==> src/rtl/dcsk_mod_top.sv <==
// DCSK modulator: turns 32-bit information words into a serial chip stream.
// Each bit is sent as SF reference chips from a 16-bit LFSR, then SF data chips.
// The data chips repeat the reference when the bit is 1 and invert it when the bit is 0.
//
// Handshake: a word is taken on any rising edge where In_Valid and In_Ready are both 1.
// In_Ready is high in IDLE, and also on the final chip of a frame so frames can run
// back-to-back. In_Valid may be held high across frames; In_Data, In_Valid and
// Spread_Factor_Sel are ignored at every other time.
//
// Mod_Valid/Mod_Data/Frame_Done form an output-only stream with no backpressure.
// Position registers (state, bit_cnt, chip_cnt) always describe the chip that is
// currently on Mod_Data. Each edge works out the next position, then registers
// the chip for that position.
module dcsk_mod_top #(
  parameter logic [15:0] LFSR_SEED = 16'hACE1,
  parameter int          WORD_W    = 32
) (
  input  logic              Clk,
  input  logic              N_Rst,
  input  logic [WORD_W-1:0] In_Data,
  input  logic              In_Valid,
  output logic              In_Ready,
  input  logic [1:0]        Spread_Factor_Sel,
  output logic              Mod_Data,
  output logic              Mod_Valid,
  output logic              Frame_Done,
  output logic [1:0]        Dbg_State
);

  localparam int BIT_W = $clog2(WORD_W);
  localparam logic [BIT_W-1:0] LAST_BIT = BIT_W'(WORD_W - 1);

  typedef enum logic [1:0] {
    S_IDLE = 2'd0,
    S_REF  = 2'd1,
    S_DATA = 2'd2
  } state_e;

  state_e            state_q, state_d;
  logic [15:0]       lfsr_q, lfsr_d;
  logic [WORD_W-1:0] word_q, word_d;
  logic [3:0]        sf_last_q, sf_last_d;
  logic [3:0]        chip_cnt_q, chip_cnt_d;
  logic [BIT_W-1:0]  bit_cnt_q, bit_cnt_d;
  logic [15:0]       ref_sr_q, ref_sr_d;
  logic              mod_data_q, mod_data_d;
  logic              mod_valid_q, mod_valid_d;
  logic              frame_done_q, frame_done_d;

  logic [15:0] lfsr_adv;
  logic        chip_last;
  logic        bit_last;
  logic        frame_last;
  logic        accept;
  logic [3:0]  sel_last;

  // Shared decode: LFSR step, terminal counts, handshake and SF decode
  always_comb begin
    lfsr_adv   = {lfsr_q[0] ^ lfsr_q[2] ^ lfsr_q[3] ^ lfsr_q[5], lfsr_q[15:1]};
    chip_last  = (chip_cnt_q == sf_last_q);
    bit_last   = (bit_cnt_q == LAST_BIT);
    frame_last = (state_q == S_DATA) && chip_last && bit_last;
    In_Ready   = (state_q == S_IDLE) || frame_last;
    accept     = In_Valid && In_Ready;
    case (Spread_Factor_Sel)
      2'b00:   sel_last = 4'd1;
      2'b01:   sel_last = 4'd3;
      2'b10:   sel_last = 4'd7;
      default: sel_last = 4'd15;
    endcase
  end

  // Next chip position, then the registered chip value for that position
  always_comb begin
    state_d      = state_q;
    lfsr_d       = lfsr_q;
    word_d       = word_q;
    sf_last_d    = sf_last_q;
    chip_cnt_d   = chip_cnt_q;
    bit_cnt_d    = bit_cnt_q;
    ref_sr_d     = ref_sr_q;
    mod_data_d   = 1'b0;
    mod_valid_d  = 1'b0;
    frame_done_d = 1'b0;

    case (state_q)
      S_IDLE: begin
        if (accept) begin
          word_d     = In_Data;
          sf_last_d  = sel_last;
          bit_cnt_d  = '0;
          chip_cnt_d = '0;
          state_d    = S_REF;
        end
      end
      S_REF: begin
        if (chip_last) begin
          chip_cnt_d = '0;
          state_d    = S_DATA;
        end else begin
          chip_cnt_d = chip_cnt_q + 4'd1;
        end
      end
      S_DATA: begin
        if (!chip_last) begin
          chip_cnt_d = chip_cnt_q + 4'd1;
        end else if (!bit_last) begin
          word_d     = word_q << 1;
          bit_cnt_d  = bit_cnt_q + 1'b1;
          chip_cnt_d = '0;
          state_d    = S_REF;
        end else if (accept) begin
          word_d     = In_Data;
          sf_last_d  = sel_last;
          bit_cnt_d  = '0;
          chip_cnt_d = '0;
          state_d    = S_REF;
        end else begin
          chip_cnt_d = '0;
          bit_cnt_d  = '0;
          state_d    = S_IDLE;
        end
      end
      default: begin
        state_d = S_IDLE;
      end
    endcase

    // The chip for the next position: fresh chaos in REF, the stored reference in DATA
    if (state_d == S_REF) begin
      mod_valid_d          = 1'b1;
      mod_data_d           = lfsr_q[0];
      ref_sr_d[chip_cnt_d] = lfsr_q[0];
      lfsr_d               = lfsr_adv;
    end else if (state_d == S_DATA) begin
      mod_valid_d = 1'b1;
      mod_data_d  = ref_sr_q[chip_cnt_d] ^ ~word_d[WORD_W-1];
    end
    frame_done_d = (state_d == S_DATA) && (chip_cnt_d == sf_last_d) &&
                   (bit_cnt_d == LAST_BIT);
  end

  // State, datapath and registered outputs; reset aborts any frame in progress
  always_ff @(posedge Clk or negedge N_Rst) begin
    if (!N_Rst) begin
      state_q      <= S_IDLE;
      lfsr_q       <= LFSR_SEED;
      word_q       <= '0;
      sf_last_q    <= '0;
      chip_cnt_q   <= '0;
      bit_cnt_q    <= '0;
      ref_sr_q     <= '0;
      mod_data_q   <= 1'b0;
      mod_valid_q  <= 1'b0;
      frame_done_q <= 1'b0;
    end else begin
      state_q      <= state_d;
      lfsr_q       <= lfsr_d;
      word_q       <= word_d;
      sf_last_q    <= sf_last_d;
      chip_cnt_q   <= chip_cnt_d;
      bit_cnt_q    <= bit_cnt_d;
      ref_sr_q     <= ref_sr_d;
      mod_data_q   <= mod_data_d;
      mod_valid_q  <= mod_valid_d;
      frame_done_q <= frame_done_d;
    end
  end

  assign Mod_Data   = mod_data_q;
  assign Mod_Valid  = mod_valid_q;
  assign Frame_Done = frame_done_q;
  assign Dbg_State  = state_q;

endmodule

==> config.mk <==
export PLATFORM = asap7
export DESIGN_NAME = dcsk_mod_top
export DESIGN_NICKNAME = d
export VERILOG_FILES = /design/src/rtl/dcsk_mod_top.sv
export SDC_FILE = /design/constraint.sdc
export NUM_CORES = 1
export LEC_CHECK = 0
export BUFFER_PORTS_ARGS = -buffer_cell BUFx2_ASAP7_75t_R
export CAP_MARGIN = 40
export CORE_MARGIN = 1.2
export CORE_UTILIZATION = 50
export CORNER = TC
export CTS_CLUSTER_DIAMETER = 10
export CTS_CLUSTER_SIZE = 28
export DETAILED_ROUTE_END_ITERATION = 6
export PLACE_DENSITY = 0.7
export SLEW_MARGIN = 25
export SYNTH_ARGS = -nofsm -noshare
export SYNTH_HDL_FRONTEND = slang
export SYNTH_SLANG_ARGS = --single-unit
==> constraint.sdc <==
# times in ps, capacitances in fF
create_clock -name Clk -period 490 [get_ports Clk]
set_input_delay 98 -clock Clk [delete_from_list [all_inputs] [get_ports Clk]]
set_output_delay 98 -clock Clk [all_outputs]
set_load 3 [all_outputs]
* After elaboration in Yosys (flattened, before gate mapping)
Cells that the tools add are included.
Storage, ports and cells: output and inout port bits 6, bits of input ports 37, flip-flop bits (word level) 82
Operators by class: order comparisons 2, bitwise operators 5, reductions and logical operators 12, muxes and demuxes 31, $add $sub $neg 2, equal/unequal tests 11
Operators with widths (number):
- 32-bit two-way mux | 3
- 32-bit one-hot mux with 2 select lines | 1
- 4-bit two-way mux | 5
- 16-bit bitwise mux | 1
- 4-bit one-hot mux with 2 select lines | 2
- 5-bit two-way mux | 3
- 4-bit one-hot mux with 3 select lines | 1
- 5-bit equality test, second input constant | 2
- 5-bit one-hot mux with 2 select lines | 1
- 4-bit equality test | 2
- 1-bit two-way mux | 8
- 2-bit by 1-bit equality test with 1-bit output, second input constant | 3
- 2-bit equality test, second input constant | 3
- 1-bit logical AND | 6
- 2-bit two-way mux | 3
- 2-bit one-hot mux with 3 select lines | 1
- 5-bit by 1-bit adder with 5-bit output, second input constant | 1
- 4-bit by 5-bit less-than comparator with 1-bit output, second input constant | 1
- 4-bit by 1-bit adder with 4-bit output, second input constant | 1
- 1-bit binary-select mux with 4-bit select | 1
- 1-bit demux with 4-bit select | 1
- 4-bit by 1-bit greater-or-equal comparator with 1-bit output, second input constant | 1
- 2-bit logical NOT | 2
- 1-bit XOR | 4
- other kinds (6) | 6

* Depth between registers and ports, before layout
Gate-level depths: netlist of the first run.
depth in word-level cells 13, mapped depth 11, mapped depth without buffers 9

* Least setup slack after synthesis of the first run
No wires, ideal clock.
path kind flip-flop to flip-flop, start point register chip_cnt_q[0], end point register ref_sr_q[2], arrival 369.7 ps, period minus slack after synthesis 378.1 ps, library setup time 8.4 ps, setup slack 111.9 ps, path buffers 3, cell stages (with the launch flop) 12, path through DFFASRHQNx1 -> BUFx6f -> XOR2x2 -> OR4x1 -> BUFx6f -> AO21x1 -> OA21x2 -> INVx1 -> BUFx2 -> AND3x1 -> AND4x1 -> AOI21x1
Between the ends: word-level cells in the longest chain between the ends 12, elaborated cells on any way between the ends 22, those cells by class add/sub: 1; order compare: 2; eq/ne: 2; mux: 12; reduce/logical: 5
RTL lines:
- start: declaration | line 43 | logic [3:0] chip_cnt_q, chip_cnt_d;
- start signal: assignment | line 161 | chip_cnt_q <= chip_cnt_d;
- 4-bit equality test | line 60 | chip_last = (chip_cnt_q == sf_last_q);
- 1-bit logical AND (2 in series) | line 62 | frame_last = (state_q == S_DATA) && chip_last && bit_last;
- 1-bit logical OR | line 63 | In_Ready = (state_q == S_IDLE) || frame_last;
- 1-bit logical AND | line 64 | accept = In_Valid && In_Ready;
- 4-bit two-way mux | line 88 | if (accept) begin
- 4-bit one-hot mux with 2 select lines | line 86 | case (state_q)
- 4-bit by 5-bit less-than comparator with 1-bit output (implied by the code) / 4-bit by 1-bit greater-or-equal comparator with 1-bit output (equally long branches) | line 133 | ref_sr_d[chip_cnt_d] = lfsr_q[0];
- 1-bit logical AND (implied by the code) | line 133
- 1-bit two-way mux (implied by the code) | line 133
- 1-bit demux with 4-bit select | line 133
- 16-bit bitwise mux | line 133
- end signal: assignment | line 163 | ref_sr_q <= ref_sr_d;
- end: declaration | line 45 | logic [15:0] ref_sr_q, ref_sr_d;
Parallel ways exist; a longest one is shown, timed or not. A chain may end at the register's enable or synchronous reset.

* Worst setup path after layout of the first run
start point register chip_cnt_q[3], end point register mod_data_q, in the netlist Mod_Data
Between the ends: word-level cells in the longest chain between the ends 13, elaborated cells on any way between the ends 27, those cells by class add/sub: 1; eq/ne: 3; mux: 17; bitwise: 2; reduce/logical: 4
RTL lines:
- parallel branches: the longest is 12 deep, another holds 4-bit by 1-bit adder with 4-bit output
- 1-bit two-way mux * | line 130 | if (state_d == S_REF) begin
- named net mod_data_d | line 46 | logic mod_data_q, mod_data_d;
- end signal: assignment | line 164 | mod_data_q <= mod_data_d;
- end: declaration | line 46
Mark *: on every way through the listed nets, which the timed path passes. The select of a mux whose other input is x is not followed.

==> results of run 1 <==
==> layout make-up <==
cell class,instances,share of cell area
Sequential cell,82,0.413
Multi-Input combinational cell,251,0.385
Timing Repair Buffer,56,0.0623
Tie cell,82,0.0476
Inverter,54,0.0319
Tap cell,82,0.0317
Clock buffer,13,0.0219
Clock inverter,3,0.00716
==> through the flow <==
step | power [mW] | hold WS [ps] | cells
2_1_floorplan | 0.134 | 55.3 | 503
3_3_place_gp | 0.144 | 56.3 | 605
3_5_place_dp | 0.144 | 57.4 | 605
4_1_cts | 0.281 | 52.4 | 621
5_1_grt | 0.289 | 18.6 | 623
6_report | 0.280 | 23.4 | 623
==> state kept, by name (all words and copies together), names as in the netlist <==
signal and flops:
chip_cnt_q 4, word_q 32, ref_sr_q 16, Dbg_State 2
sf_last_q 4, bit_cnt_q 5, lfsr_q 16, Frame_Done 1
Mod_Valid 1, Mod_Data 1
==> Yosys cell counts (3+ instances only) <==
cell         count
OA33x2           4
XNOR2x2         10
INVx1           52
NOR2x1           5
NAND2x1         22
AND4x1          12
OR3x1           13
BUFx6f           5
AND2x2          39
AOI211x1         5
AOI21x1         33
OR2x2            8
AO21x1          12
BUFx2           27
AND3x1          20
DFFASRHQNx1     82
OR4x1            3
OA21x2           7
OA211x2          3
XOR2x2           7
AO222x2         30
==> cells by family (layout without fill, tap and decap cells) <==
logic type,Yosys count,after routing,share of synthesized area
AO/OA/AOI/OAI,107,107,0.225
adder cells (fa/ha/maj),1,1,0.00201
flip-flops,82,82,0.475
XOR/XNOR,17,17,0.0417
AND/OR/NAND/NOR,126,126,0.174
buffers and inverters,88,126,0.0811
other,1,82,0.000668
==> worst max-delay path: stages, from the launching register on <==
cell	delay (ps)
DFFASRHQNx1	88
XOR2x2	40
OR4x1	71
AND3x1	32
AOI21x1	25
INVx2	31
OR2x2	32
OA33x2	40
AND5x1	28
OR5x1	46
==> worst paths after layout <==
check	startpoint	to	slack [ps]	depth (start not counted)
setup / recovery	chip_cnt_q[3]	Mod_Data	52	9
hold / removal	N_Rst	sf_last_q[2]	23	1
setup reg to reg	chip_cnt_q[3]	Mod_Data	52	9
hold reg to reg	lfsr_q[13]	lfsr_q[13]	56	1
max in group asynchronous	N_Rst	lfsr_q[11]	365	3
min in group Clk	In_Data[16]	word_q[16]	54	2
==> per-layer routing <==
layer | global-route usage | up-vias
M2 | 0.181 | 2458
M5 | 0.0330 | 0
M6 | 0 | 0
M1 | - | 1631
M3 | 0.148 | 225
M7 | 0 | -
M4 | 0.0172 | 41
==> power breakdown <==
part / total (mW) / switching (mW) / internal, mW
Clock: 0.139 / 0.0728 / 0.0662
Combinational: 0.0161 / 0.0107 / 0.00535
Sequential: 0.125 / 0 / 0.125
==> impl_results.md, run 1 <==
- Status: complete, no violations
- Routed WL per cell: 1.88 um
- Register area: 31.1 um^2
- Most frequent cells in the layout: DFFASRHQNx1, TIEHIx1, INVx1
- Max Used Layer: M5
- Mapped Cells: 422
- Post-CTS setup buffer count: 0
- H-tree levels: 3
- Least-Margin Pin Slew: 149 ps
- Hold Fails Final Rpt: 0
- I/O pin count: 43
- Num rows: just over 40
- Placed Area: just over 70 um^2
- Starting density of the core: 0.519
- Post-DP HPWL: 840 um
- Worst-Skew Late Latency: between 60 and 70 ps
- RSZ-0062 raised after global routing: no
- Achievable frequency: 2280 MHz
- M3 routed WL: 579 um
- WS Path Type: reg2reg
- CP endpoint kind: flop
- P_leak: about 62 nW
- Worst Skew: 4.76 ps
- Die Ht: 13.8 um
- Crit path required time: 552 ps
- Worst EP arrival: 501 ps
- DIE WIDTH: 13.8 um
- Number of global-route vias before repair: 3984
- Max-cap violation count: 0
- Gr ovfl total: 0
- Port-buffer cells: between 40 and 50
- DR vias/cell: 6.99
- Total clock sinks: 82
- Final Cell Area: between 70 and 80 um^2
- Startpoint Class: flop
- Seq/Total Area, Yosys: 0.475
- Avg Inst Size Synth: 0.155 um^2
- Layout Nets: 573
- Yosys top cell area share: 0.475
- Util after Layout: 0.597
- First-pass GRT wire length: 1950 um
- Synth-to-layout area growth: 15.2%
- Hold WC Path Type: in2async
- Cell area power density: 3720 nW/um^2
- Core ar.: 126 um^2
- Final WL: 1170 um
- Final Wtd Congestion: between 0.5 and 0.6
- Wl on M2: 448 um
- Setup ws final: 51.8 ps
- Area contributors post-synth: DFFASRHQNx1, AO222x2, AOI21x1, AND2x2, INVx1
- Slew Limit Fails: 0
- Fillers: 659
- Area of the multi-input gates: 29.0 um^2
- Sum Neg Setup Slack: 0 ps
- DRT iter0 DRCs: around 120
- Setup WS pre-CTS: 57.0 ps
- Post-synth top area cell: DFFASRHQNx1
- Minimum clock period: 438 ps
- Main flop type after synthesis: DFFASRHQNx1
- CP max FO: 11
- Post-synth cell types: 38
- Diode count: 0
- Hold_buf cts: 0
- Worst VDD drop: ~1800 uV
- DRC viols: 0
- CTS Buffer Depth: 2
- Root Buffer Master: BUFx4
- M4 wire length: between 90 and 100 um
- Total number of vias: between 4000 and 5000
- Fin crit share: 0.894
- Final setup viols: 0
- Ys async rst share: 1.00
- Warnings, synthesis: 1
- Initial DRT Pass Iterations: 5
- #FFs+latches synth: 82
- Cts bufs inserted: 9
- CTS clk-pin slew, worst paths: 27 ps
- Post-cts resize count: 0
- GRT Overall Usage: 0.0771
- Largest net degree at the start of global routing: 46
- Antenna-violating nets left: 0
- Slew HR: 0.533
- Share of layout cells above drive strength 1: 0.346
- Post-Syn Area: approximately 65 um^2
- CTS tree: built
- Die area: 192 um^2
(Power assumes the default switching activity.)
==> run 2: changes to the inputs <==
CORE_ASPECT_RATIO = 2   (was unset)
==> run 2 against run 1 <==
Net effect: via count rose by 0.34%; first-iteration DRC count fell by 24%; clock-buffer cell count fell by 2; sequential cell count did not move; setup slack improved by 1.5 ps; critical path depth did not move; critical endpoint unchanged; largest cell class unchanged.
==> impl_results.md, run 2 (synthesis results as in run 1) <==
- Wl on M2: 392 um
- Die area: 195 um^2
- Hold_buf cts: 0
- Sum Neg Setup Slack: 0 ps
- Max-cap violation count: 0
- Port-buffer cells: between 40 and 50
- Slowest cell on crit path: DFFASRHQNx1
- Routed WL per cell: 1.86 um
- Share of layout cells above drive strength 1: 0.343
- Antenna-violating nets left: 0
- R2R Setup Slk: 53 ps
- Die Ht: 18.6 um
- Final setup viols: 0
- Largest net degree at the start of global routing: 65
- I/O pin count: 43
- M2 GRT Util: 0.152
- Minimum clock period: about 440 ps
- H-tree levels: 3
- Synth-to-layout area growth: 15.1%
- RSZ-0062 raised after global routing: no
- CTS clk-pin slew, worst paths: ~28 ps
- Post-DP HPWL: 922 um
- Root Buffer Master: BUFx4
- Most frequent cells in the layout: DFFASRHQNx1, TIEHIx1, INVx1
- Post-cts resize count: 0
- CTS tree: built
- CTS Buffer Depth: 2
- Cts bufs inserted: 9
- Sw frac: 0.315
- M4 wire length: 81 um
- Final WL: between 1000 and 1500 um
- Core ar.: 128 um^2
- DIE WIDTH: between 10 and 15 um
- Diode count: 0
- DR vias/cell: 6.65
- Number of cells on the critical path: 9
- Reg2Reg Launch Point: chip_cnt_q[1]
- WS Path Type: reg2reg
- Final Wtd Congestion: 0.552
- M3 routed WL: approximately 700 um
- Hold Fails Final Rpt: 0
- CP max stage delay: 89 ps
- Gr ovfl total: 0
- GRT Overall Usage: 0.0785
- Worst VDD drop: 1320 uV
- Starting density of the core: 0.511
- CP max FO: 11
- First-pass GRT wire length: 2010 um
- Number of global-route vias before repair: ~4200
- Num rows: 59
- Gate power share: 0.058
- Total Power: 0.258 mW
- Status: complete, no violations
- Largest registers: word_q x32, lfsr_q x16, ref_sr_q x16
- Slew Limit Fails: 0
- Delay-heaviest family, CP: simple AND/OR/NAND/NOR gates
- Worst R2R End: Mod_Data
- Worst EP arrival: 494 ps
- Worst Skew: 4.66 ps
- Sw power: 0.0812 mW
- Layout Nets: roughly 570
- Clk pwr share: 0.458
- P_leak: approximately 60 nW
- Least-Margin Pin Slew: ~150 ps
- GRT busiest layer: M3
- Slew HR: 0.517
- Crit path required time: 547 ps
- Crit path capture: Mod_Data
- Total number of vias: 4370
- Hold WC Path Type: in2async
- M3 usage: 0.183
- Achievable frequency: 2290 MHz
- DRC viols: 0
- Fin crit share: 0.891
- Largest register FFs: 32
- Cell area power density: 3430 nW/um^2
- CP cell instances: XOR2x2 > OR4x1 > AND3x1 > AOI21x1 > INVx2 > OR2x2 > OA33x2 > AND5x1 > OR5x1
- Post-CTS setup buffer count: 0
- Reg power frac: 0.484
- Initial DRT Pass Iterations: 4
- Worst-Skew Late Latency: 65 ps
- Buf+Inv Stages, Crit Path: 1
- M4 usage in global routing: 0.0155
- Largest register by flop count: word_q
- Total clock sinks: 82
- CP Launch Point: chip_cnt_q[1]
- Startpoint Class: flop
- R2r worst-path depth: 9
- DRT iter0 DRCs: 93
- Internal: 0.177 mW
- CP endpoint kind: flop
[run 2: cell types whose count changed in the layout (fill, tap and decap cells not counted), sizes merged]
cell / change
BUF: -4
INV: +3
CKINVDC: -1
[run 2: worst min-delay path by stage]
| stage | start | end | slack, ps | depth (start not counted) |
|---|---|---|---|---|
| final | N_Rst | lfsr_q[2] | 42 | 1 |
| after global routing | N_Rst | lfsr_q[2] | 41 | 1 |
| after CTS | N_Rst | lfsr_q[2] | 41 | 1 |
| after detailed placement | ref_sr_q[14] | ref_sr_q[14] | 57 | 1 |
| after global placement | lfsr_q[6] | lfsr_q[6] | 57 | 1 |
| after floorplan | lfsr_q[1] | lfsr_q[1] | 55 | 1 |
[run 2: worst register-to-register path, delay by kind of cell, from the launching register on]
family	cells	stage delay (ps)
xor gates and xnor gates	1	41
and+or+nand+nor	5	204
DFF	1	89
buffers and inverters	1	30
AOI/OAI and AO/OA	2	66
[run 2: final cells by class]
| class | instances | area (um^2) |
|---|---|---|
| well taps | 118 | 3.44 |
| inverters | 54 | 2.41 |
| flip-flops and latches | 82 | 31.1 |
| clock inverters | 5 | 0.467 |
| tie cells | 82 | 3.59 |
| repair buffers | 54 | 4.17 |
| multi-input cells | 251 | 29.0 |
| clock buffers | 11 | 1.17 |
| fillers | 691 | 52.9 |
[run 2: stage by stage]
stage,setup slack (ps),util,cells,hold slack [ps],area [um^2]
after floorplan,112,-,503,55.3,69.0
after global placement,71.3,0.575,641,57.0,73.7
after detailed placement,63.0,0.575,641,57.5,73.7
after CTS,56.6,0.588,657,40.9,75.3
after global routing,42.6,0.588,657,40.8,75.3
final,53.3,0.588,657,41.8,75.3
[run 2: power groups by stage]
stage          combinational [mW]  sequential, mW  clock [mW]
2_1_floorplan             0.00515           0.129           0
3_3_place_gp               0.0145           0.129           0
3_5_place_dp               0.0146           0.129           0
4_1_cts                    0.0146           0.125       0.121
5_1_grt                    0.0160           0.125       0.126
6_report                   0.0148           0.125       0.118
[run 2: per-layer routing]
| layer | share of wire | vias up |
|---|---|---|
| M7 | 0 | - |
| M6 | 0 | 0 |
| M5 | 0.034 | 0 |
| M4 | 0.066 | 32 |
| M3 | 0.58 | 240 |
| M2 | 0.32 | 2471 |
| M1 | - | 1627 |
==> run 3: changes to the inputs <==
CORE_ASPECT_RATIO = 0.75   (was 2)
==> run 3 against run 2 <==
Net effect: sequential cell count unchanged; utilization down 0.32 points; die area decreased by 1.4%; critical endpoint unchanged; combinational power hardly changed; clock power increased by 4%; largest power group unchanged.
==> impl_results.md, run 3 (synthesis results as in run 1) <==
- Sw frac: 0.345
- Most frequent cells in the layout: DFFASRHQNx1, TIEHIx1, INVx1
- Root Buffer Master: BUFx4
- Worst Skew: 4.72 ps
- CP max stage delay: 81 ps
- Post-DP HPWL: ~900 um
- Slowest cell on crit path: DFFASRHQNx1
- DR vias/cell: 7.25
- Placed insts: 597
- Initial DRT Pass Iterations: 4
- Gate power share: 0.056
- Delay-heaviest family, CP: simple AND/OR/NAND/NOR gates
- Internal: 0.172 mW
- Util after Layout: 0.584
- Hold Fails Final Rpt: 0
- DRC viols: 0
- Final setup viols: 0
- Largest net degree at the start of global routing: 33
- Antenna-violating nets left: 0
- Sw power: just over 0.09 mW
- Largest registers: word_q x32, lfsr_q x16, ref_sr_q x16
- CP max FO: 11
- CTS tree: built
- Gr ovfl total: 0
- R2r worst-path depth: 9
- Total number of vias: around 4400
- Diode count: 0
- Placed Area: 72.5 um^2
- Startpoint Class: flop
- Routed WL per cell: approximately 2 um
- Cts bufs inserted: 9
- Achievable frequency: 2330 MHz
- Crit path required time: 549 ps
- Share of layout cells above drive strength 1: 0.346
- Die Ht: 12.3 um
- Core ar.: 128 um^2
- Layout Cells excl Fill: between 600 and 700
- Port-buffer cells: between 40 and 50
- CTS Buffer Depth: 2
- Reg power frac: 0.475
- First-pass GRT wire length: 2030 um
- Slew HR: 0.515
- Slew Limit Fails: 0
- CP endpoint kind: flop
- Largest register by flop count: word_q
- DIE WIDTH: 15.6 um
- Max-cap violation count: 0
- Starting density of the core: 0.513
- Layout Nets: roughly 570
- Status: complete, no violations
- Total clock sinks: 82
- Final WL: 1230 um
- R2R Setup Slk: 61 ps
- Post-cts resize count: 0
- Post-CTS setup buffer count: 0
- Worst VDD drop: between 1500 and 2000 uV
- Number of cells on the critical path: 9
- Worst EP arrival: 488 ps
- Setup ws final: 61.2 ps
- Buf+Inv Stages, Crit Path: 1
- WS Path Type: reg2reg
- Number of global-route vias before repair: approximately 4100
- Final Cell Area: 74.5 um^2
- Fin crit share: 0.875
- Num rows: 36
- Least-Margin Pin Slew: 155 ps
- P_leak: 60.9 nW
- Final Wtd Congestion: a little under 0.6
- Worst-Skew Late Latency: 66 ps
- Hold WC Path Type: in2async
- DRT iter0 DRCs: 168
- Die area: ~190 um^2
- Setup WS pre-CTS: 71.8 ps
- Minimum clock period: 429 ps
- Hold_buf cts: 0
- CP cell instances: XOR2x2 > OR4x1 > AND3x1 > AOI21x1 > INVx2 > OR2x2 > OA33x2 > AND5x1 > OR5x1
- GRT Overall Usage: 0.0807
- H-tree levels: 3
- Largest register FFs: 32
- Clk pwr share: 0.469
- Synth-to-layout area growth: 13.9%
- Sum Neg Setup Slack: 0 ps
- Cell area power density: roughly 3500 nW/um^2
- CTS clk-pin slew, worst paths: 29 ps
- I/O pin count: 43
- RSZ-0062 raised after global routing: no
-- run 3: changes by cell type in the layout (fill, tap and decap cells not counted) --
cell          previous run  this run
BUFx3                   11        14
BUFx2                   43        42
BUFx6f                   1         0
BUFx8                    1         0
CKINVDCx5p33             0         1
CKINVDCx6p67             0         1
INVx3                    3         2
INVx5                    2         3
-- run 3: worst register-to-register path: cells and delay by family (launching register included) --
family | cells | stage delay, ps
xor gates and xnor gates | 1 | 35
and+or+nand+nor | 5 | 211
buffers and inverters | 1 | 30
DFF | 1 | 81
AOI/OAI and AO/OA | 2 | 65
-- run 3: worst paths after layout --
kind / endpoint / startpoint
worst min-delay path: lfsr_q[12] / N_Rst
min in group Clk: word_q[18] / In_Data[18]
worst max-delay path: Mod_Data / sf_last_q[2]
max in group asynchronous: sf_last_q[0] / N_Rst
worst max register to register: Mod_Data / sf_last_q[2]
worst min register to register: lfsr_q[6] / lfsr_q[6]
-- run 3: final cells by class --
| type | instances | area [um^2] |
|---|---|---|
| fillers | 661 | 53.0 |
| flip-flops and latches | 82 | 31.1 |
| multi-input cells | 251 | 29.0 |
| repair buffers | 56 | 4.29 |
| tie cells | 82 | 3.59 |
| inverters | 54 | 2.41 |
| well taps | 72 | 2.10 |
| clock inverters | 7 | 1.17 |
| clock buffers | 9 | 0.919 |
-- run 3: routing by layer --
layer  track usage  vias up  wire, um
M4          0.0233       46       122
M3           0.147      274       564
M6               0        0         0
M7               0        -         0
M1               -     1631         -
M5          0.0212        0        47
M2           0.206     2493       491
-- run 3: metrics by stage --
stage          hold slack (ps)  total power, mW
2_1_floorplan             55.3            0.134
3_3_place_gp              56.7            0.144
3_5_place_dp              57.2            0.144
4_1_cts                   48.2            0.265
5_1_grt                   48.1            0.273
6_report                  48.4            0.263
-- run 3: power groups by stage --
stage	registers, mW	logic (mW)	clock network, mW
floorplan	0.129	0.00515	0
global placement	0.129	0.0146	0
detailed placement	0.129	0.0147	0
CTS	0.125	0.0148	0.125
global route	0.125	0.0160	0.132
finish	0.125	0.0148	0.123
